[src/rtl/vga_timing_pkg.sv]
// Shared timing defaults and types for the VGA raster generator and output stage.
package vga_timing_pkg;
    localparam int unsigned COORD_W = 10;
    typedef logic [COORD_W-1:0] coord_t;

    localparam int unsigned DEF_H_VISIBLE  = 640;
    localparam int unsigned DEF_H_FRONT    = 16;
    localparam int unsigned DEF_H_SYNC     = 96;
    localparam int unsigned DEF_H_BACK     = 48;
    localparam int unsigned DEF_V_VISIBLE  = 480;
    localparam int unsigned DEF_V_FRONT    = 10;
    localparam int unsigned DEF_V_SYNC     = 2;
    localparam int unsigned DEF_V_BACK     = 33;
    localparam int unsigned DEF_RENDER_LAT = 2;
    localparam logic        DEF_SYNC_POL   = 1'b0;

    typedef struct packed {
        logic de;
        logic hs;
        logic vs;
    } vga_ctl_t;

    function automatic logic in_window(coord_t v, coord_t lo, coord_t hi);
        return (v >= lo) && (v < hi);
    endfunction
endpackage

[src/rtl/vga_timing_if.sv]
// Pixel-domain link between the raster generator, the text renderer and the pins.
interface vga_timing_if;
    import vga_timing_pkg::*;

    coord_t     x_coord;
    coord_t     y_coord;
    logic       frame_start;
    logic [2:0] h_dat;
    logic [2:0] vga_rgb;
    logic       h_sync;
    logic       v_sync;

    modport master (
        output x_coord, y_coord, frame_start, vga_rgb, h_sync, v_sync,
        input  h_dat
    );

    modport slave (
        input  x_coord, y_coord, frame_start, vga_rgb, h_sync, v_sync,
        output h_dat
    );
endinterface

[src/rtl/vga_pipe_delay.sv]
// Fixed-depth shift register with synchronous clear; depth 0 is a plain wire.
module vga_pipe_delay #(
    parameter int unsigned DEPTH = 2,
    parameter int unsigned WIDTH = 3
) (
    input  logic             clk,
    input  logic             clr_i,
    input  logic [WIDTH-1:0] d_i,
    output logic [WIDTH-1:0] q_o
);
    generate
        if (DEPTH == 0) begin : g_wire
            logic unused_ok;
            assign unused_ok = clk ^ clr_i;
            assign q_o = d_i;
        end else begin : g_sr
            logic [WIDTH-1:0] stage_q [DEPTH];

            always_ff @(posedge clk) begin
                if (clr_i) begin
                    for (int unsigned i = 0; i < DEPTH; i++) begin
                        stage_q[i] <= '0;
                    end
                end else begin
                    stage_q[0] <= d_i;
                    for (int unsigned i = 1; i < DEPTH; i++) begin
                        stage_q[i] <= stage_q[i-1];
                    end
                end
            end

            assign q_o = stage_q[DEPTH-1];
        end
    endgenerate
endmodule

[src/rtl/vga_timing.sv]
// Raster counters, coordinate outputs, sync/blank delay line and the pin register.
module vga_timing
    import vga_timing_pkg::*;
#(
    parameter int unsigned H_VISIBLE  = DEF_H_VISIBLE,
    parameter int unsigned H_FRONT    = DEF_H_FRONT,
    parameter int unsigned H_SYNC     = DEF_H_SYNC,
    parameter int unsigned H_BACK     = DEF_H_BACK,
    parameter int unsigned V_VISIBLE  = DEF_V_VISIBLE,
    parameter int unsigned V_FRONT    = DEF_V_FRONT,
    parameter int unsigned V_SYNC     = DEF_V_SYNC,
    parameter int unsigned V_BACK     = DEF_V_BACK,
    parameter int unsigned RENDER_LAT = DEF_RENDER_LAT,
    parameter logic        SYNC_POL   = DEF_SYNC_POL
) (
    input  logic         vga_clk,
    input  logic         reset,
    vga_timing_if.master vif
);
    localparam coord_t H_LAST   = coord_t'(H_VISIBLE + H_FRONT + H_SYNC + H_BACK - 1);
    localparam coord_t V_LAST   = coord_t'(V_VISIBLE + V_FRONT + V_SYNC + V_BACK - 1);
    localparam coord_t H_VIS_C  = coord_t'(H_VISIBLE);
    localparam coord_t V_VIS_C  = coord_t'(V_VISIBLE);
    localparam coord_t HS_START = coord_t'(H_VISIBLE + H_FRONT);
    localparam coord_t HS_END   = coord_t'(H_VISIBLE + H_FRONT + H_SYNC);
    localparam coord_t VS_START = coord_t'(V_VISIBLE + V_FRONT);
    localparam coord_t VS_END   = coord_t'(V_VISIBLE + V_FRONT + V_SYNC);

    coord_t     h_cnt_q, h_cnt_d;
    coord_t     v_cnt_q, v_cnt_d;
    coord_t     x_coord_q, y_coord_q;
    logic       frame_start_q;
    logic       hold;
    vga_ctl_t   ctl_raw, ctl_dly;
    logic [2:0] rgb_q;
    logic       hs_q, vs_q;

    // (0,0) without frame_start only occurs straight out of reset: hold there one
    // cycle so the first free-running cycle presents (0,0) with frame_start high.
    always_comb begin
        hold    = (h_cnt_q == '0) && (v_cnt_q == '0) && !frame_start_q;
        h_cnt_d = h_cnt_q;
        v_cnt_d = v_cnt_q;
        if (!hold) begin
            if (h_cnt_q == H_LAST) begin
                h_cnt_d = '0;
                v_cnt_d = (v_cnt_q == V_LAST) ? '0 : v_cnt_q + coord_t'(1);
            end else begin
                h_cnt_d = h_cnt_q + coord_t'(1);
            end
        end
        ctl_raw    = '0;
        ctl_raw.de = !hold && (h_cnt_q < H_VIS_C) && (v_cnt_q < V_VIS_C);
        ctl_raw.hs = !hold && in_window(h_cnt_q, HS_START, HS_END);
        ctl_raw.vs = !hold && in_window(v_cnt_q, VS_START, VS_END);
    end

    vga_pipe_delay #(
        .DEPTH (RENDER_LAT),
        .WIDTH ($bits(vga_ctl_t))
    ) u_delay (
        .clk   (vga_clk),
        .clr_i (reset),
        .d_i   (ctl_raw),
        .q_o   (ctl_dly)
    );

    always_ff @(posedge vga_clk) begin
        if (reset) begin
            h_cnt_q       <= '0;
            v_cnt_q       <= '0;
            x_coord_q     <= '0;
            y_coord_q     <= '0;
            frame_start_q <= 1'b0;
            rgb_q         <= '0;
            hs_q          <= ~SYNC_POL;
            vs_q          <= ~SYNC_POL;
        end else begin
            h_cnt_q       <= h_cnt_d;
            v_cnt_q       <= v_cnt_d;
            x_coord_q     <= (h_cnt_d < H_VIS_C) ? h_cnt_d : '0;
            y_coord_q     <= (v_cnt_d < V_VIS_C) ? v_cnt_d : '0;
            frame_start_q <= (h_cnt_d == '0) && (v_cnt_d == '0);
            rgb_q         <= ctl_dly.de ? vif.h_dat : 3'b000;
            hs_q          <= ctl_dly.hs ? SYNC_POL : ~SYNC_POL;
            vs_q          <= ctl_dly.vs ? SYNC_POL : ~SYNC_POL;
        end
    end

    assign vif.x_coord     = x_coord_q;
    assign vif.y_coord     = y_coord_q;
    assign vif.frame_start = frame_start_q;
    assign vif.vga_rgb     = rgb_q;
    assign vif.h_sync      = hs_q;
    assign vif.v_sync      = vs_q;
endmodule

[src/flat_wrapper.sv]
// flat-port wrapper written by rule: the top's interface ports become plain ports
module vga_timing_flat import vga_timing_pkg::*;
#(
    parameter int unsigned H_VISIBLE  = DEF_H_VISIBLE,
    parameter int unsigned H_FRONT    = DEF_H_FRONT,
    parameter int unsigned H_SYNC     = DEF_H_SYNC,
    parameter int unsigned H_BACK     = DEF_H_BACK,
    parameter int unsigned V_VISIBLE  = DEF_V_VISIBLE,
    parameter int unsigned V_FRONT    = DEF_V_FRONT,
    parameter int unsigned V_SYNC     = DEF_V_SYNC,
    parameter int unsigned V_BACK     = DEF_V_BACK,
    parameter int unsigned RENDER_LAT = DEF_RENDER_LAT,
    parameter logic        SYNC_POL   = DEF_SYNC_POL
)
  (vga_clk, reset, vif_x_coord, vif_y_coord, vif_frame_start, vif_vga_rgb, vif_h_sync, vif_v_sync, vif_h_dat);
  vga_timing_if vif_i ();
  input  logic vga_clk;
  input  logic reset;
  output wire logic [$bits(vif_i.x_coord)-1:0] vif_x_coord;
  output wire logic [$bits(vif_i.y_coord)-1:0] vif_y_coord;
  output wire logic [$bits(vif_i.frame_start)-1:0] vif_frame_start;
  output wire logic [$bits(vif_i.vga_rgb)-1:0] vif_vga_rgb;
  output wire logic [$bits(vif_i.h_sync)-1:0] vif_h_sync;
  output wire logic [$bits(vif_i.v_sync)-1:0] vif_v_sync;
  input wire logic [$bits(vif_i.h_dat)-1:0] vif_h_dat;
  assign vif_x_coord = vif_i.x_coord;
  assign vif_y_coord = vif_i.y_coord;
  assign vif_frame_start = vif_i.frame_start;
  assign vif_vga_rgb = vif_i.vga_rgb;
  assign vif_h_sync = vif_i.h_sync;
  assign vif_v_sync = vif_i.v_sync;
  assign vif_i.h_dat = vif_h_dat;
  vga_timing #(.H_VISIBLE(H_VISIBLE), .H_FRONT(H_FRONT), .H_SYNC(H_SYNC), .H_BACK(H_BACK), .V_VISIBLE(V_VISIBLE), .V_FRONT(V_FRONT), .V_SYNC(V_SYNC), .V_BACK(V_BACK), .RENDER_LAT(RENDER_LAT), .SYNC_POL(SYNC_POL)) u_core (.vga_clk(vga_clk), .reset(reset), .vif(vif_i));
endmodule
[config.mk]
export PLATFORM = asap7
export DESIGN_NAME = vga_timing_flat
export DESIGN_NICKNAME = d
export VERILOG_FILES = /design/src/rtl/vga_timing_pkg.sv /design/src/rtl/vga_timing_if.sv /design/src/rtl/vga_pipe_delay.sv /design/src/rtl/vga_timing.sv /design/src/flat_wrapper.sv
export SDC_FILE = /design/constraint.sdc
export NUM_CORES = 1
export LEC_CHECK = 0
export ABC_CLOCK_PERIOD_IN_PS = 470
export BUFFER_PORTS_ARGS = -buffer_cell BUFx2_ASAP7_75t_R
export CAP_MARGIN = 20
export CORE_MARGIN = 0.75
export CORE_UTILIZATION = 40
export CORNER = WC
export CTS_BUF_LIST = BUFx2_ASAP7_75t_R BUFx4_ASAP7_75t_R BUFx8_ASAP7_75t_R
export DETAILED_ROUTE_END_ITERATION = 8
export GPL_TIMING_DRIVEN = 0
export HOLD_SLACK_MARGIN = 6.0
export PLACE_DENSITY_LB_ADDON = 0.08
export SLEW_MARGIN = 0
export SYNTH_ARGS = -nofsm -noshare
export SYNTH_HDL_FRONTEND = slang
export SYNTH_SLANG_ARGS = --single-unit
[constraint.sdc]
# times in ps, capacitances in fF
create_clock -name vga_clk -period 470 [get_ports vga_clk]
set_input_delay 47 -clock vga_clk [delete_from_list [all_inputs] [get_ports vga_clk]]
set_output_delay 47 -clock vga_clk [all_outputs]
set_load 2 [all_outputs]
==> impl_metrics.csv <==
group,metric,value,unit
status,status,"finished, violations left",
status,violations,"negative setup slack",
clocking,cts_tree,"built",
sta,max_slew_margin,0.3147,
logic_synthesis,synth.net_count,264,
logic_synthesis,synthDistinctLibCells,42,
global_route,grt_pass1_vias,2169,
floorplan,rows,34,
sta,hold_violations,0,
place,port_buffers,29,
place,gp_congestion,0.5493,
detailed_routing,antenna_left,0,
global_route,grt_usage,0.06474,
logic_synthesis,netlist_area,35.78,um^2
sta,max_clock_freq,2.063,GHz
sta,whs,23.10,ps
place,hpwl,412.6,um
detailed_routing,drt_first_pass_iters,4,
logic_synthesis,synthFlopType,"DFFHQNx1",
clocking,cts_root_buf,"BUFx2",
detailed_routing,num_vias,2315,
final_layout,final_cell_mix,"BUFx2, DFFHQNx1, INVx1, AND2x2, NOR2x1",
detailed_routing,wl_per_cell,1.551,um
logic_synthesis,synth.yosys.seq_area_share,0.4238,
min_path,hp-class,"in -> reg",
detailed_routing,drcViolationCount,0,
detailed_routing,wl,614,um
clocking,clockBufferDepth,2,
logic_synthesis,synth_top_area_cell,"DFFHQNx1",
setup_path,critPathLaunch,"u_core.h_cnt_q[0]",
floorplan,die_h,10.96,um
setup_path,reg2reg_from,"u_core.h_cnt_q[0]",
logic_synthesis,async_flop_share,0,
sta,rsz0062_at_grt,"yes",
setup_path,cp_max_fo,6,
clocking,htree_levels,2,
final_layout,stdcell_count,396,
clocking,clock_sinks,52,
power,cellPowerDensity,5039,mW/mm^2
sta,setup_tns,-104.0,ps
final_layout,final_nets,332,
setup_path,start_kind,"flip-flop",
clocking,insertion_delay,89,ps
final_layout,layout_commonest_cell,"BUFx2",
power,peakVddDrop,1.452,mV
setup_path,end_kind,"flip-flop",
sta,finalMaxSlewViolations,0,
final_layout,layout-drive-gt1-share,0.5000,
final_layout,n_fill_cell,471,
job,max_cap_viol_count,0,
sta,fin_skew,10.74,ps
logic_synthesis,yosys_warnings,1,
setup_path,timing.critical_path.cells,"OR5x2, OR3x1, BUFx3, OR4x1, OA211x2, AND4x2",
logic_synthesis,syn_inst,259,
logic_synthesis,yosys-top-cells-area,"DFFHQNx1, INVx1, AND2x2",
floorplan,io_pins,31,
floorplan,die_w,10.96,um
detailed_routing,via_per_inst,5.846,
logic_synthesis,synth_top_area_frac,0.4238,
place,place_inst,356,
logic_synthesis,avgSynthCellArea,0.1381,um^2
sta,period_needed,484.7,ps
setup_path,crit_slowest_cell,"DFFHQNx1",
floorplan,start_util,0.4124,
setup_path,cp.arrival,577,ps
global_route,grt_pass1_wl,1002,um
setup_path,required,562,ps
final_layout,syn_to_final_growth,20.58,%
clocking,clkTransAtPathRegs,79,ps
sta,setup_slack,-14.72,ps
logic_synthesis,ys_ff_latch,52,
power,power_leakage,623.8,nW
sta,min_period_over_period,1.031,
global_route,overflow,0,
floorplan,die-area,120.1,um^2
place,post-place-ws,-40.06,ps
setup_path,slowest_delay,106,ps
clocking,numCtsBuffers,5,
min_path,worstHoldStart,"reset",
sta,setup_viol,10,
sta,tightestPinTransition,219.3,ps
global_route,grt_max_degree,18,
final_layout,antenna_cells,0,
detailed_routing,drt_iter0_markers,34,
floorplan,core-area,86.75,um^2
setup_path,crit_type,"reg -> reg",
-- per-layer routing --
metal | global-route usage | part of all wire | wire length (um)
M7 | 0 | 0 | 0
M6 | 0 | 0 | 0
M5 | 0.01522 | 0.020 | 12
M4 | 0.02062 | 0.075 | 46
M3 | 0.1277 | 0.47 | 290
M2 | 0.1505 | 0.43 | 264
-- cells by family after synthesis --
group | after synthesis | share of synthesized area
flip-flops | 52 | 0.4238
AO/OA/AOI/OAI | 28 | 0.09209
other | 1 | 0.001222
buffers and inverters | 58 | 0.1027
AND/OR/NAND/NOR | 107 | 0.3215
XOR/XNOR | 13 | 0.05868
-- power breakdown --
group	switching, W	total, W	internal [W]	leakage, nW
Sequential	0.00000321	0.000120	0.000117	134
Clock	0.0000346	0.0000465	0.0000119	9.31
Combinational	0.0000249	0.0000507	0.0000252	480
-- state kept, by name, indices dropped and copies added (netlist names) --
register,count
u_core.h_cnt_q,10
u_core.v_cnt_q,10
u_core.vif.x_coord,10
u_core.vif.y_coord,10
u_core.u_delay.g_sr.stage_q,6
u_core.vif.vga_rgb,3
u_core.vif.frame_start,1
u_core.vif.h_sync,1
u_core.vif.v_sync,1
-- synthesized netlist by cell type, types with 2 or more instances --
cell type  number
XNOR2x2         8
AND4x2          2
BUFx2           6
AND2x2         17
BUFx4f          2
NOR3x2          2
BUFx6f          8
NOR2x1         16
OR3x1          11
OAI21x1         4
NAND2x1         4
OR2x2           8
OR4x2           2
OA21x2          6
DFFHQNx1       52
NOR3x1          3
AO21x1          2
AND4x1          3
AND5x1          4
OR5x1           2
NOR2x2          7
AND3x2          8
AND3x1          7
XOR2x2          4
OA211x2         7
OR4x1           5
INVx1          42
AOI21x1         3
-- per-stage QoR --
stage	power [W]	cell area (um^2)	utilization
floorplan	0.0001634	35.78	-
global placement	0.0001715	39.88	0.4597
detailed placement	0.0001715	39.88	0.4597
CTS	0.0002203	42.28	0.4874
global route	0.0002255	43.14	0.4973
finish	0.0002174	43.14	0.4973
-- repair_timing --
action | in CTS | in global routing
cloned | 2 | 0
endpoints found under the setup margin | 20 | 12
gates resized for setup | 4 | 2
hold buffers | 8 | 0
hold endpoints to repair | 6 | 0
setup buffers | 12 | 11
pin swaps | 10 | 9
-- final timing paths --
kind                                                          end  slack [ps]  cells after the start
worst max-delay path                        u_core.vif.y_coord[4]         -15                      6
worst min-delay path                            u_core.vif.v_sync          23                      3
worst max register to register              u_core.vif.y_coord[4]         -15                      6
worst min register to register  u_core.u_delay.g_sr.stage_q[0][5]          69                      1
-- worst max-delay path: cells and delay by family (launching register included) --
kind	cells	cell delay, ps
AND/OR/NAND/NOR	4	269
flip-flops	1	106
AO/OA/AOI/OAI	1	74
buffers and inverters	1	36
-- layout make-up --
class | count | area, um^2 | share of cell area
multi-input combinational | 150 | 17.12 | 0.3968
sequential | 52 | 15.16 | 0.3515
timing repair buffer | 60 | 4.636 | 0.1075
tap | 68 | 1.983 | 0.04596
inverter | 42 | 1.837 | 0.04258
buffer | 15 | 1.720 | 0.03988
clock buffer | 5 | 0.3645 | 0.008449
clock inverter | 3 | 0.2770 | 0.006421
tie | 1 | 0.04374 | 0.001014
No activity file was read; power rests on OpenSTA's default activity.
